==> src/rtl/cam_pkg.sv <==
// Shared opcodes, FSM state encoding and default timing for the cam command sequencer.
package cam_pkg;

    localparam logic [2:0] OP_SET_ALL      = 3'd0;
    localparam logic [2:0] OP_SEARCH       = 3'd1;
    localparam logic [2:0] OP_SELECT_FIRST = 3'd2;
    localparam logic [2:0] OP_WRITE        = 3'd3;
    localparam logic [2:0] OP_READ         = 3'd4;

    localparam int DEF_NUM_BITS      = 32;
    localparam int DEF_NUM_CELLS     = 100;
    localparam int DEF_PULSE_CYCLES  = 2;
    localparam int DEF_SETTLE_CYCLES = 3;

    typedef enum logic [1:0] {
        ST_IDLE   = 2'd0,
        ST_PULSE  = 2'd1,
        ST_SETTLE = 2'd2,
        ST_RESP   = 2'd3
    } state_t;

    function automatic logic op_is_legal(input logic [2:0] op);
        return (op <= OP_READ);
    endfunction

endpackage

==> src/rtl/cam_tag_popcount.sv <==
// Combinational count of set tag wires; the caller registers the result.
module cam_tag_popcount #(
    parameter int NUM_CELLS = 100,
    parameter int CW        = $clog2(NUM_CELLS + 1)
) (
    input  logic [NUM_CELLS-1:0] i_tags,
    output logic [CW-1:0]        o_count
);

    always_comb begin
        o_count = '0;
        for (int i = 0; i < NUM_CELLS; i++) begin
            o_count = o_count + CW'(i_tags[i]);
        end
    end

endmodule

==> src/rtl/cam_cmd_sequencer.sv <==
// Command-level initiator for one cam instance: turns valid/ready ops into timed strobe pulses
// and returns sampled tag/read results on a valid/ready response port.
module cam_cmd_sequencer
    import cam_pkg::*;
#(
    parameter int NUM_BITS      = DEF_NUM_BITS,
    parameter int NUM_CELLS     = DEF_NUM_CELLS,
    parameter int PULSE_CYCLES  = DEF_PULSE_CYCLES,
    parameter int SETTLE_CYCLES = DEF_SETTLE_CYCLES,
    parameter int CW            = $clog2(NUM_CELLS + 1)
) (
    input  logic                  CLK,
    input  logic                  RST,
    input  logic                  cmd_valid,
    output logic                  cmd_ready,
    input  logic [2:0]            cmd_op,
    input  logic [NUM_BITS-1:0]   cmd_data,
    input  logic [NUM_BITS-1:0]   cmd_mask,
    output logic                  rsp_valid,
    input  logic                  rsp_ready,
    output logic [NUM_BITS-1:0]   rsp_data,
    output logic                  rsp_any,
    output logic [CW-1:0]         rsp_count,
    output logic                  rsp_err,
    output logic [NUM_BITS-1:0]   cam_comparand,
    output logic [NUM_BITS-1:0]   cam_mask,
    output logic                  cam_set,
    output logic                  cam_perform_search,
    output logic                  cam_select_first,
    output logic [2*NUM_BITS-1:0] cam_write_lines,
    input  logic [NUM_CELLS-1:0]  cam_tag_wires,
    input  logic [NUM_BITS-1:0]   cam_read_lines,
    output logic [1:0]            dbg_state
);

    localparam int MAX_LEN = (PULSE_CYCLES > SETTLE_CYCLES) ? PULSE_CYCLES : SETTLE_CYCLES;
    localparam int CNT_W   = $clog2(MAX_LEN + 1);

    state_t                r_state;
    logic                  r_cmd_ready;
    logic [2:0]            r_op;
    logic [NUM_BITS-1:0]   r_data;
    logic [NUM_BITS-1:0]   r_mask;
    logic [CNT_W-1:0]      r_cnt;
    logic                  r_phase;
    logic                  r_set;
    logic                  r_search;
    logic                  r_select;
    logic [2*NUM_BITS-1:0] r_wl;
    logic                  r_rsp_valid;
    logic [NUM_BITS-1:0]   r_rsp_data;
    logic                  r_rsp_any;
    logic [CW-1:0]         r_rsp_count;
    logic                  r_rsp_err;

    logic [2*NUM_BITS-1:0] w_write_lines;
    logic [CW-1:0]         w_tag_count;

    // Each bit drives a {clear,set} pair; masked-off bits leave both lines low.
    always_comb begin
        w_write_lines = '0;
        for (int i = 0; i < NUM_BITS; i++) begin
            w_write_lines[2*i]   = cmd_data[i] & cmd_mask[i];
            w_write_lines[2*i+1] = ~cmd_data[i] & cmd_mask[i];
        end
    end

    cam_tag_popcount #(.NUM_CELLS(NUM_CELLS), .CW(CW)) u_popcount (
        .i_tags  (cam_tag_wires),
        .o_count (w_tag_count)
    );

    // Both ports transfer on a cycle where valid&ready are high; cmd_ready is high only in IDLE,
    // and a response holds all rsp_* fields until rsp_ready is seen.
    always_ff @(posedge CLK) begin
        if (RST) begin
            r_state     <= ST_IDLE;
            r_cmd_ready <= 1'b1;
            r_op        <= '0;
            r_data      <= '0;
            r_mask      <= '0;
            r_cnt       <= '0;
            r_phase     <= 1'b0;
            r_set       <= 1'b0;
            r_search    <= 1'b0;
            r_select    <= 1'b0;
            r_wl        <= '0;
            r_rsp_valid <= 1'b0;
            r_rsp_data  <= '0;
            r_rsp_any   <= 1'b0;
            r_rsp_count <= '0;
            r_rsp_err   <= 1'b0;
        end else begin
            case (r_state)
                ST_IDLE: begin
                    if (cmd_valid) begin
                        r_cmd_ready <= 1'b0;
                        r_op        <= cmd_op;
                        r_data      <= cmd_data;
                        r_mask      <= cmd_mask;
                        r_phase     <= 1'b0;
                        if (op_is_legal(cmd_op)) begin
                            r_state  <= ST_PULSE;
                            r_cnt    <= CNT_W'(PULSE_CYCLES - 1);
                            r_set    <= (cmd_op == OP_SET_ALL) || (cmd_op == OP_SEARCH);
                            r_select <= (cmd_op == OP_SELECT_FIRST);
                            r_wl     <= (cmd_op == OP_WRITE) ? w_write_lines : '0;
                        end else begin
                            r_state     <= ST_RESP;
                            r_rsp_valid <= 1'b1;
                            r_rsp_err   <= 1'b1;
                            r_rsp_data  <= '0;
                            r_rsp_any   <= 1'b0;
                            r_rsp_count <= '0;
                        end
                    end
                end
                ST_PULSE: begin
                    if (r_cnt == '0) begin
                        r_set    <= 1'b0;
                        r_search <= 1'b0;
                        r_select <= 1'b0;
                        r_wl     <= '0;
                        r_state  <= ST_SETTLE;
                        r_cnt    <= CNT_W'(SETTLE_CYCLES - 1);
                    end else begin
                        r_cnt <= r_cnt - CNT_W'(1);
                    end
                end
                ST_SETTLE: begin
                    if (r_cnt != '0) begin
                        r_cnt <= r_cnt - CNT_W'(1);
                    end else if ((r_op == OP_SEARCH) && !r_phase) begin
                        r_phase  <= 1'b1;
                        r_state  <= ST_PULSE;
                        r_cnt    <= CNT_W'(PULSE_CYCLES - 1);
                        r_search <= 1'b1;
                    end else begin
                        r_state     <= ST_RESP;
                        r_rsp_valid <= 1'b1;
                        r_rsp_err   <= 1'b0;
                        r_rsp_data  <= (r_op == OP_READ) ? cam_read_lines : '0;
                        r_rsp_any   <= |cam_tag_wires;
                        r_rsp_count <= w_tag_count;
                    end
                end
                ST_RESP: begin
                    if (rsp_ready) begin
                        r_rsp_valid <= 1'b0;
                        r_state     <= ST_IDLE;
                        r_cmd_ready <= 1'b1;
                    end
                end
                default: begin
                    r_state     <= ST_IDLE;
                    r_cmd_ready <= 1'b1;
                end
            endcase
        end
    end

    assign cmd_ready          = r_cmd_ready;
    assign rsp_valid          = r_rsp_valid;
    assign rsp_data           = r_rsp_data;
    assign rsp_any            = r_rsp_any;
    assign rsp_count          = r_rsp_count;
    assign rsp_err            = r_rsp_err;
    assign cam_comparand      = r_data;
    assign cam_mask           = r_mask;
    assign cam_set            = r_set;
    assign cam_perform_search = r_search;
    assign cam_select_first   = r_select;
    assign cam_write_lines    = r_wl;
    assign dbg_state          = r_state;

endmodule

==> config.mk <==
export PLATFORM = asap7
export DESIGN_NAME = cam_cmd_sequencer
export DESIGN_NICKNAME = d
export VERILOG_FILES = /design/src/rtl/cam_pkg.sv /design/src/rtl/cam_tag_popcount.sv /design/src/rtl/cam_cmd_sequencer.sv
export SDC_FILE = /design/constraint.sdc
export NUM_CORES = 1
export LEC_CHECK = 0
export ABC_CLOCK_PERIOD_IN_PS = 1835
export BUFFER_PORTS_ARGS = -buffer_cell BUFx4_ASAP7_75t_R
export CORE_UTILIZATION = 53
export CORNER = WC
export CTS_CLUSTER_DIAMETER = 50
export CTS_CLUSTER_SIZE = 10
export DETAILED_ROUTE_END_ITERATION = 6
export PLACE_DENSITY = 0.87
export SLEW_MARGIN = 20
export SYNTH_ARGS = -nofsm -noshare
export SYNTH_HDL_FRONTEND = slang
export SYNTH_SLANG_ARGS = --single-unit
==> constraint.sdc <==
# times in ps, capacitances in fF
create_clock -name CLK -period 1835 [get_ports CLK]
set_input_delay 0 -clock CLK [delete_from_list [all_inputs] [get_ports CLK]]
set_output_delay 0 -clock CLK [all_outputs]
set_load 0.5 [all_outputs]
Word level (Yosys, flattened, before mapping) --
Cells that the tools add are included.
Storage, ports and cells: flip-flop bits (word level) 182
Operators by class: bitwise operators 96, $lt $le $gt $ge 1, equality and inequality tests 17, add/sub/neg operators 100, mux-type cells 57, reductions and logical operators 23
Operator list (count):
- 7-bit by 1-bit adder with 7-bit output | 98
- 64-bit two-way mux | 4
- 32-bit two-way mux | 5
- 64-bit case mux with 2 select lines | 1
- 100-bit OR reduction | 1
- 1-bit bitwise AND | 64
- 32-bit case mux with 2 select lines | 1
- 1-bit inverter | 32
- 7-bit two-way mux | 4
- 2-bit two-way mux | 11
- 1-bit two-way mux | 20
- 4-bit AND reduction | 5
- 2-bit != test, second input constant | 8
- 1-bit case mux with 2 select lines | 7
- 7-bit case mux with 2 select lines | 1
- 2-bit nonzero test | 5
- 2-bit case mux with 4 select lines | 1
- 3-bit by 1-bit == test with 1-bit output, second input constant | 2
- 3-bit by 2-bit == test with 1-bit output, second input constant | 2
- 2-bit case mux with 3 select lines | 1
- 6-bit AND reduction | 1
- 3-bit nonzero test | 2
- 5-bit AND reduction | 1
- 2-bit == test, second input constant | 2
- 14 further kinds | 15

Longest topological paths before layout --
Gate-level depths: netlist (run 1).
depth after elaboration 102, gate-level depth with buffers 27

Hierarchy --
A second synthesis (run 1) with hierarchy kept.
Unflattened totals: cell total of the unflattened synthesis 1267, area, all modules 147.900 um^2
Modules (own cells, without submodules):
- cam_cmd_sequencer | instances 1, sequential area each 53.071 um^2, cells each 953, area each 115.226 um^2
- cam_tag_popcount | instances 1, sequential area each 0.000 um^2, cells each 314, area each 32.674 um^2

Least setup slack after synthesis (run 1) --
Ideal clock, no wire load.
kind input to register, start input cam_tag_wires[68], end register r_rsp_count[6], in the netlist rsp_count[6], arrival time 1306.4 ps, stages 23, slack 500.5 ps, required time 1806.9 ps, setup time 28.1 ps, buffers on the path 0, cell sequence INVx1 > FAx1 > FAx1 > FAx1 > INVx1 > FAx1 > FAx1 > FAx1 > INVx1 > FAx1 > INVx1 > FAx1 > INVx1 > FAx1 > FAx1 > INVx1 > FAx1 > MAJx2 > MAJx2 > MAJx2 > MAJx2 > OAI22x1 > AND2x2
Between the ends: cells in the longest elaborated chain, start to end 35
RTL lines:
- from (decl) | line cam_cmd_sequencer.sv:31 | input logic [NUM_CELLS-1:0] cam_tag_wires,
- 7-bit by 1-bit adder with 7-bit output (32 in series) | line cam_tag_popcount.sv:13 | o_count = o_count + CW'(i_tags[i]);
- 7-bit two-way mux | line cam_cmd_sequencer.sv:133 | end else if ((r_op == OP_SEARCH) && !r_phase) begin
- 7-bit two-way mux | line cam_cmd_sequencer.sv:131 | if (r_cnt != '0) begin
- 7-bit case mux with 2 select lines | line cam_cmd_sequencer.sv:94 | case (r_state)
- to (signal assigned) | line cam_cmd_sequencer.sv:144 | r_rsp_count <= w_tag_count;
- to (decl) | line cam_cmd_sequencer.sv:53 | logic [CW-1:0] r_rsp_count;
No other way between the ends. The select of a mux whose other input is x is not followed. A chain may end at the register's enable or synchronous reset.

Final worst setup path (run 1) --
Ends and elaborated chain as after synthesis.

==> results.json, run 1 <==
{
  "yosysSeqAreaShare": 0.357,
  "synthesis.instances": 1262,
  "viasPerCell": 6.56,
  "htreeDepth": 4,
  "crit_slowest_cell": "FAx1",
  "clock-sinks": 182,
  "ios": 379,
  "status": "finished, final reports clean",
  "yosys.area.top_type": "DFFHQNx1",
  "layout_worst_path_cycle_share": 0.733,
  "gp_congestion": 0.619,
  "routed_wl_um": 4280,
  "clock_skew_ps": 8.29,
  "grt_pass1_vias": 13000,
  "cts_tree": "done",
  "maxCapViolCount": 0,
  "rsz0062_at_grt": "no",
  "dp_hpwl_um": 2840,
  "syn-cell-area_um2": 149,
  "synth_nets": 1552,
  "path_class": "input pin to register",
  "yosysUniqueCellTypes": 35,
  "antenna_cells": 0,
  "area_growth_pct": 44.2,
  "synth.top_cells.by_count": "INVx1 (381), DFFHQNx1 (182), BUFx2 (125), AND2x2 (111), FAx1 (87)",
  "worst-path-max-fanout": 2,
  "hp-class": "input pin to register",
  "critical_path_arrival_ps": 1439,
  "cpMostUsedCell": "FAx1",
  "synth_flop_cell": "DFFHQNx1",
  "crit_chain": "BUFx4 -> INVx1 -> FAx1 -> FAx1 -> FAx1 -> INVx1 -> FAx1 -> FAx1 -> FAx1 -> INVx1 -> FAx1 -> INVx1 -> FAx1 -> INVx1 -> FAx1 -> FAx1 -> INVx1 -> FAx1 -> MAJx2 -> MAJx2 -> MAJx2 -> MAJx2 -> OAI22x1 -> AND2x2",
  "yosysMostFrequentCell": "INVx1",
  "finalSetupTns_ps": 0,
  "fin_nets": 2166,
  "place_area_um2": 182,
  "vias": 13200,
  "ant_nets": 0,
  "startpoint_type": "input pin",
  "fp.dieH_um": 18.8,
  "path_clk_slew_ps": 27,
  "final.fill_count": 1097,
  "ys_ff_latch": 182,
  "avgSynthCellArea_um2": 0.118,
  "final_util": 0.780,
  "clk_latency_ps": 125,
  "drt-wirelength-per-cell_um": 2.13,
  "drv_slew": 0,
  "dr.pass1.iters": 4,
  "crit_path_end_kind": "register",
  "wl_m4_um": 610,
  "grt_overflow": 0,
  "die_area_um2": 352,
  "wl_m3_um": 2210,
  "grt_pass1_wl_um": 6490,
  "num_rows": 61,
  "cpPeakStageDelay_ps": 121,
  "port_buffers": 378,
  "initial_core_util": 0.541,
  "synthTopCellsByArea": "DFFHQNx1 (36%), FAx1 (12%), INVx1 (11%)",
  "cts_made_buffers": 17,
  "ys_warn_count": 1,
  "cts_buffer_depth": 2,
  "final.min_clock_period_ps": 1345,
  "fin_area_um2": 214,
  "drc": 0,
  "cts_root_buffer": "BUFx4",
  "finalSetupViolations": 0,
  "wl_m2_um": 1240,
  "drive_above_1_share": 0.542,
  "synthArstFlopShare": 0,
  "grt_usage": 0.144,
  "slew_headroom": 0.275,
  "finalHoldViolations": 0,
  "max_freq_ghz": 0.743,
  "tightest_slew_ps": 232,
  "drtIter0Drc": 409,
  "cts_setup_buffers": 0,
  "fp.dieW_um": 18.8,
  "core_um2": 275,
  "grt_max_degree": 93,
  "synth_top_area_frac": 0.357,
  "crit_required_ps": 1929
}
-- area by class of cell --
class	instances	area [um^2]	share of cell area
multi-input cells	569	69.3	0.323
repair buffers	724	64.5	0.301
flip-flops and latches	182	53.1	0.248
inverters	382	16.8	0.0782
clock buffers	20	4.21	0.0197
well taps	122	3.56	0.0166
clock inverters	12	2.93	0.0137
-- cell families (layout without fill, tap and decap cells) --
family          after synthesis  in the layout  synth area share
xor+xnor                     23             23            0.0248
simple gates                249            249             0.153
compound gates              204            204             0.163
buf+inv                     511           1138             0.177
fa+ha+maj                    93             93             0.125
flops                       182            182             0.357
-- placed cells by master (no fill, tap or decap), types with 12 or more instances in the layout --
cell	Yosys	layout
OR5x1	12	12
AO22x1	34	34
OR2x2	37	37
FAx1	87	87
DFFHQNx1	182	182
AO32x1	67	66
INVx1	381	380
XNOR2x2	13	13
BUFx2	125	338
BUFx10	0	20
AND2x2	111	111
OR4x1	14	14
NAND2x1	43	43
BUFx4	0	379
OA211x2	71	71
-- timing repair --
action,4_1_cts,5_1_grt
hold buffers,321,13
endpoints found under the setup margin,0,0
gates resized for setup,0,0
hold endpoints to repair,176,11
-- metal layers --
| layer | track usage | share of wire | vias to the layer above |
|---|---|---|---|
| M4 | 0.0590 | 0.14 | 224 |
| M5 | 0.0440 | 0.051 | 6 |
| M1 | - | - | 4899 |
| M6 | 0 | 0 | 0 |
| M3 | 0.317 | 0.52 | 1087 |
| M2 | 0.281 | 0.29 | 6985 |
| M7 | 0 | 0 | - |
-- final timing paths --
kind,from,to,slack [ps],cells after the start
setup / recovery,cam_tag_wires[68],rsp_count[6]$_SDFFE_PP0P_,490,24
hold reg to reg,rsp_valid$_SDFFE_PP0P_,rsp_valid$_SDFFE_PP0P_,78,1
hold / removal,rsp_ready,rsp_valid$_SDFFE_PP0P_,5,6
setup reg to reg,dbg_state[1]$_SDFFE_PP0P_,cam_select_first$_SDFFE_PP0P_,1093,10
-- state kept, by name, summed over array words and instances (netlist names) --
register            count
cam_write_lines        64
cam_comparand          32
cam_mask               32
rsp_data               32
rsp_count               7
r_op                    3
dbg_state               2
r_cnt                   2
cam_perform_search      1
cam_select_first        1
cam_set                 1
cmd_ready               1
r_phase                 1
rsp_any                 1
rsp_err                 1
rsp_valid               1
-- critical path, delay by kind of cell --
kind	cells	cell delay, ps
adders and majority gates	15	1175
buffers and inverters	7	208
AOI/OAI and AO/OA	1	19
and+or+nand+nor	1	34
-- through the flow --
| stage | hold WS (ps) | worst slack, ps | cells |
|---|---|---|---|
| finish | 4.71 | 490 | 2011 |
| global route | 0.459 | 406 | 2011 |
| CTS | 0.190 | 495 | 1996 |
| detailed placement | 43.0 | 367 | 1643 |
| global placement | 42.9 | 394 | 1639 |
| floorplan | 24.5 | 500 | 1262 |
Power of run 1 is not shown: default switching activity piles up to over one toggle a cycle in this logic, so the estimate is an artifact.
==> inputs of run 2 (changes only) <==
--- a/config.mk
+++ b/config.mk
@@ -5,14 +5,15 @@
 export SDC_FILE = /design/constraint.sdc
 export NUM_CORES = 1
 export LEC_CHECK = 0
-export ABC_CLOCK_PERIOD_IN_PS = 1835
+export ABC_AREA = 1
+export ABC_CLOCK_PERIOD_IN_PS = 1180
 export BUFFER_PORTS_ARGS = -buffer_cell BUFx4_ASAP7_75t_R
-export CORE_UTILIZATION = 53
+export CORE_UTILIZATION = 48
 export CORNER = WC
 export CTS_CLUSTER_DIAMETER = 50
 export CTS_CLUSTER_SIZE = 10
 export DETAILED_ROUTE_END_ITERATION = 6
-export PLACE_DENSITY = 0.87
+export PLACE_DENSITY = 0.82
 export SLEW_MARGIN = 20
 export SYNTH_ARGS = -nofsm -noshare
 export SYNTH_HDL_FRONTEND = slang
==> constraint.sdc (replaced) <==
# times in ps, capacitances in fF
create_clock -name CLK -period 1180 [get_ports CLK]
set_input_delay 0 -clock CLK [delete_from_list [all_inputs] [get_ports CLK]]
set_output_delay 0 -clock CLK [all_outputs]
set_load 0.5 [all_outputs]
==> results.json, run 2 <==
{
  "synth_top_area_frac": 0.329,
  "routed_wl_um": 4740,
  "rsz0062_at_grt": "yes",
  "yosysMostFrequentCell": "INVx1",
  "clock-sinks": 182,
  "worst-path-max-fanout": 3,
  "cts_root_buffer": "BUFx4",
  "synth_flop_cell": "DFFHQNx1",
  "yosysSeqAreaShare": 0.329,
  "htreeDepth": 4,
  "violations": "negative setup slack",
  "grt_overflow": 0,
  "gp_congestion": 0.568,
  "cpMostUsedCell": "FAx1",
  "final_util": 0.731,
  "grt_pass1_wl_um": 7270,
  "drc": 0,
  "cpPeakStageDelay_ps": 116,
  "clock_skew_ps": 8.95,
  "avgSynthCellArea_um2": 0.118,
  "fp.dieH_um": 20.3,
  "crit_required_ps": 1272,
  "crit_buf_inv": 9,
  "dp_hpwl_um": 3110,
  "worst_slack_ps": -61.3,
  "viasPerCell": 6.38,
  "startpoint_type": "input pin",
  "crit_slowest_cell": "FAx1",
  "cts_tree": "done",
  "crit_path_end_kind": "register",
  "drv_slew": 0,
  "wl_m2_um": 1430,
  "drtIter0Drc": 193,
  "critical_path_arrival_ps": 1333,
  "slew_headroom": 0.243,
  "ys_ff_latch": 182,
  "final.min_clock_period_ps": 1241,
  "synth.top_cells.by_count": "INVx1 (393), OA21x2 (233), DFFHQNx1 (182), FAx1 (87), AOI21x1 (71)",
  "max_freq_ghz": 0.806,
  "mostFrequentLayoutCells": "BUFx2 (480), INVx1 (375), BUFx4 (374), OA21x2 (233), DFFHQNx1 (182)",
  "wl_m4_um": 603,
  "wl_m3_um": 2450,
  "num_rows": 67,
  "finalSetupViolations": 6,
  "synthTopCellsByArea": "DFFHQNx1 (33%), OA21x2 (15%), FAx1 (11%)",
  "clk_latency_ps": 127,
  "finalHoldViolations": 0,
  "synth_nets": 1661,
  "maxCapViolCount": 0,
  "path_delay_family": "adder cells",
  "tightest_slew_ps": 242,
  "yosysUniqueCellTypes": 31,
  "mostFrequentLayoutCell": "BUFx2",
  "antenna_cells": 0,
  "fin_nets": 2480,
  "synthesis.instances": 1371,
  "path_clk_slew_ps": 29,
  "status": "finished with violations",
  "vias": 14900,
  "grt_usage": 0.136,
  "dr.pass1.iters": 6,
  "grt_pass1_vias": 14700,
  "post-place-ws_ps": -218,
  "initial_core_util": 0.488,
  "path_class": "input pin to register",
  "area_growth_pct": 49.8,
  "ios": 379,
  "layout_worst_path_cycle_share": 1.05,
  "synthArstFlopShare": 0,
  "cts_made_buffers": 17,
  "fp.dieW_um": 20.3,
  "largest_reg_flops": 64,
  "hp-class": "input pin to register",
  "drive_above_1_share": 0.545,
  "grt_max_degree": 78,
  "core_um2": 331,
  "syn-cell-area_um2": 161,
  "cts_buffer_depth": 2,
  "die_area_um2": 414,
  "yosys.area.top_type": "DFFHQNx1",
  "drt-wirelength-per-cell_um": 2.03,
  "ys_warn_count": 1,
  "ant_nets": 0,
  "port_buffers": 378
}
-- run 2: per-layer routing --
layer | vias up | global-route usage | share of wire
M1 | 5687 | - | -
M2 | 7819 | 0.272 | 0.30
M3 | 1161 | 0.298 | 0.52
M4 | 245 | 0.0493 | 0.13
M5 | 0 | 0.0426 | 0.054
M6 | 0 | 0 | 0
M7 | - | 0 | 0
-- run 2: stage by stage --
step                cell area, um^2  hold WS, ps  std cells  TNS [ps]
floorplan                       162         13.9       1371      -337
global placement                203         54.2       1884      -917
detailed placement              203         54.4       1886     -1206
finish                          242         3.16       2337      -237
global route                    242        -1.07       2337      -651
CTS                             239        -31.4       2307      -274
-- run 2: kinds of logic (layout without fill, tap and decap cells) --
family                     Yosys count  in the layout  synth area share
adders and majority gates           88             88             0.111
xor gates and xnor gates            18             18            0.0179
buffers and inverters              471           1303             0.151
AOI/OAI and AO/OA                  384            384             0.251
and+or+nand+nor                    228            228             0.141
DFF                                182            182             0.329
-- run 2: worst register-to-register path, stage delays in order (launching register included) --
cell and delay (ps):
DFFHQNx1 124, INVx4 34, NOR2x1 35, BUFx2 77, INVx2 92, BUFx2 133, AND4x1 74, OA21x2 36
OA21x2 32
-- run 2: area by class of cell --
class | instances | area, um^2
Fill cell | 1356 | 89.2
Inverter | 397 | 17.9
Sequential cell | 182 | 53.1
Multi-Input combinational cell | 718 | 84.0
Timing Repair Buffer | 874 | 76.0
Clock inverter | 11 | 2.58
Tap cell | 134 | 3.91
Clock buffer | 21 | 4.43
-- run 2: what timing repair did --
| action | 4_1_cts | 5_1_grt |
|---|---|---|
| setup endpoints to repair | 6 | 6 |
| setup buffers | 5 | 3 |
| hold buffers | 385 | 24 |
| endpoints found under the hold margin | 179 | 23 |
| pin swaps | 23 | 26 |
-- run 2: final timing paths --
| check | start | to | slack [ps] | cells after the start |
|---|---|---|---|---|
| max | cam_tag_wires[50] | rsp_count[4]$_SDFFE_PP0P_ | -61 | 25 |
| min reg2reg | cam_write_lines[63]$_SDFFE_PP0P_ | cam_write_lines[63]$_SDFFE_PP0P_ | 79 | 1 |
| max reg2reg | dbg_state[1]$_SDFFE_PP0P_ | cam_write_lines[27]$_SDFFE_PP0P_ | 521 | 8 |
| min | cam_tag_wires[43] | rsp_any$_SDFFE_PP0P_ | 3 | 9 |
Power of run 2 is left out for the same reason.
==> inputs of run 3 (changes only) <==
--- a/config.mk
+++ b/config.mk
@@ -6,14 +6,14 @@
 export NUM_CORES = 1
 export LEC_CHECK = 0
 export ABC_AREA = 1
-export ABC_CLOCK_PERIOD_IN_PS = 1180
+export ABC_CLOCK_PERIOD_IN_PS = 1190
 export BUFFER_PORTS_ARGS = -buffer_cell BUFx4_ASAP7_75t_R
-export CORE_UTILIZATION = 48
+export CORE_UTILIZATION = 54
 export CORNER = WC
 export CTS_CLUSTER_DIAMETER = 50
 export CTS_CLUSTER_SIZE = 10
 export DETAILED_ROUTE_END_ITERATION = 6
-export PLACE_DENSITY = 0.82
+export PLACE_DENSITY = 0.87
 export SLEW_MARGIN = 20
 export SYNTH_ARGS = -nofsm -noshare
 export SYNTH_HDL_FRONTEND = slang
==> constraint.sdc (replaced) <==
# times in ps, capacitances in fF
create_clock -name CLK -period 1190 [get_ports CLK]
set_input_delay 0 -clock CLK [delete_from_list [all_inputs] [get_ports CLK]]
set_output_delay 0 -clock CLK [all_outputs]
set_load 0.5 [all_outputs]
==> results.json, run 3 (synthesis gave the netlist of run 2 again) <==
{
  "status": "finished with violations",
  "violations": "negative setup slack",
  "startpoint_type": "input pin",
  "cts_tree": "done",
  "fp.dieH_um": 19.3,
  "final_cells": 2325,
  "finalHoldViolations": 0,
  "slew_headroom": 0.0419,
  "crit_slowest_cell": "FAx1",
  "cts_made_buffers": 17,
  "final.min_clock_period_ps": 1223,
  "antenna_cells": 0,
  "path_class": "input pin to register",
  "drc": 0,
  "port_buffers": 378,
  "fp.dieW_um": 19.3,
  "htreeDepth": 4,
  "core_um2": 293,
  "largest_reg_flops": 64,
  "grt_pass1_vias": 15000,
  "die_area_um2": 372,
  "dp_cells": 1882,
  "ant_nets": 0,
  "cpPeakStageDelay_ps": 99,
  "grt_max_degree": 81,
  "mostFrequentLayoutCells": "BUFx2 (469), INVx1 (375), BUFx4 (371), OA21x2 (233), DFFHQNx1 (182)",
  "area_growth_pct": 49.6,
  "final.fill_count": 1023,
  "drv_slew": 0,
  "worst-path-max-fanout": 3,
  "hp-class": "input pin to register",
  "vias": 15600,
  "layout_worst_path_cycle_share": 1.03,
  "cpMostUsedCell": "FAx1",
  "cts_root_buffer": "BUFx4",
  "fin_nets": 2476,
  "tightest_slew_ps": 307,
  "initial_core_util": 0.551,
  "multi_input_area_um2": 84.0,
  "final_util": 0.824,
  "grt_overflow": 0,
  "num_rows": 63,
  "clk_latency_ps": 129,
  "routed_wl_um": 5180,
  "clock-sinks": 182,
  "gp_congestion": 0.570,
  "path_clk_slew_ps": 28,
  "maxCapViolCount": 0,
  "dr.pass1.iters": 4,
  "drive_above_1_share": 0.544,
  "clock_skew_ps": 8.96,
  "critical_path_arrival_ps": 1315,
  "finalSetupViolations": 3,
  "worst_slack_ps": -32.5,
  "dp_hpwl_um": 3100,
  "grt_usage": 0.161,
  "drtIter0Drc": 337,
  "viasPerCell": 6.71,
  "crit_required_ps": 1282,
  "ios": 379,
  "grt_pass1_wl_um": 7620,
  "crit_path_end_kind": "register",
  "rsz0062_at_grt": "yes",
  "drt-wirelength-per-cell_um": 2.23,
  "mostFrequentLayoutCell": "BUFx2",
  "max_freq_ghz": 0.818,
  "seq_area_um2": 53.1,
  "cts_buffer_depth": 2
}
## run 3: changes by cell type in the layout (fill, tap and decap cells not counted), sizes merged
cell / previous run / this run
BUF: 895 / 893
INV: 402 / 403
CKINVDC: 6 / 3
## run 3: repair_timing
action / CTS / global route
pin swaps: 18 / 2
hold buffers: 383 / 19
endpoints found under the hold margin: 180 / 19
resized for setup: 28 / 0
setup buffers: 4 / 1
setup endpoints to repair: 6 / 7
## run 3: cell type report
| type | instances | area share |
|---|---|---|
| Clock buffer | 23 | 0.0195 |
| Sequential cell | 182 | 0.220 |
| Multi-Input combinational cell | 718 | 0.348 |
| Tap cell | 126 | 0.0152 |
| Timing Repair Buffer | 870 | 0.317 |
| Clock inverter | 9 | 0.00640 |
| Inverter | 397 | 0.0742 |
## run 3: worst paths after layout
check                                                 startpoint                          endpoint  slack (ps)  cells past startpoint
worst max-delay path                            cam_tag_wires[1]         rsp_count[4]$_SDFFE_PP0P_         -33                     29
worst min register to register  cam_write_lines[51]$_SDFFE_PP0P_  cam_write_lines[51]$_SDFFE_PP0P_          78                      1
worst min-delay path                           cam_tag_wires[43]              rsp_any$_SDFFE_PP0P_           3                      9
worst max register to register         dbg_state[1]$_SDFFE_PP0P_   cam_write_lines[1]$_SDFFE_PP0P_         513                      9
## run 3: per-stage QoR
stage	hold WS [ps]	instance area [um^2]	setup slack (ps)	TNS [ps]
finish	2.86	242	-32.5	-73.5
CTS	0.0205	239	-28.9	-60.2
global placement	54.3	203	-166	-857
detailed placement	55.0	204	-192	-1037
floorplan	13.9	162	-94.9	-277
global route	-2.91	242	-111	-504
## run 3: routing by layer
layer / global-route usage / routed length, um / up-vias
M1: - / - / 5678
M2: 0.313 / 1440 / 8203
M3: 0.355 / 2730 / 1424
M4: 0.0559 / 698 / 283
M5: 0.0573 / 306 / 2
M6: 0 / 0 / 2
M7: 0 / 2 / -
## run 3: critical path, delay by kind of cell
kind	cells	cell delay, ps
buffers and inverters	12	319
adder cells (fa/ha/maj)	12	855
AO/OA/AOI/OAI	4	84
XOR/XNOR	1	53
Power of run 3 is left out for the same reason.
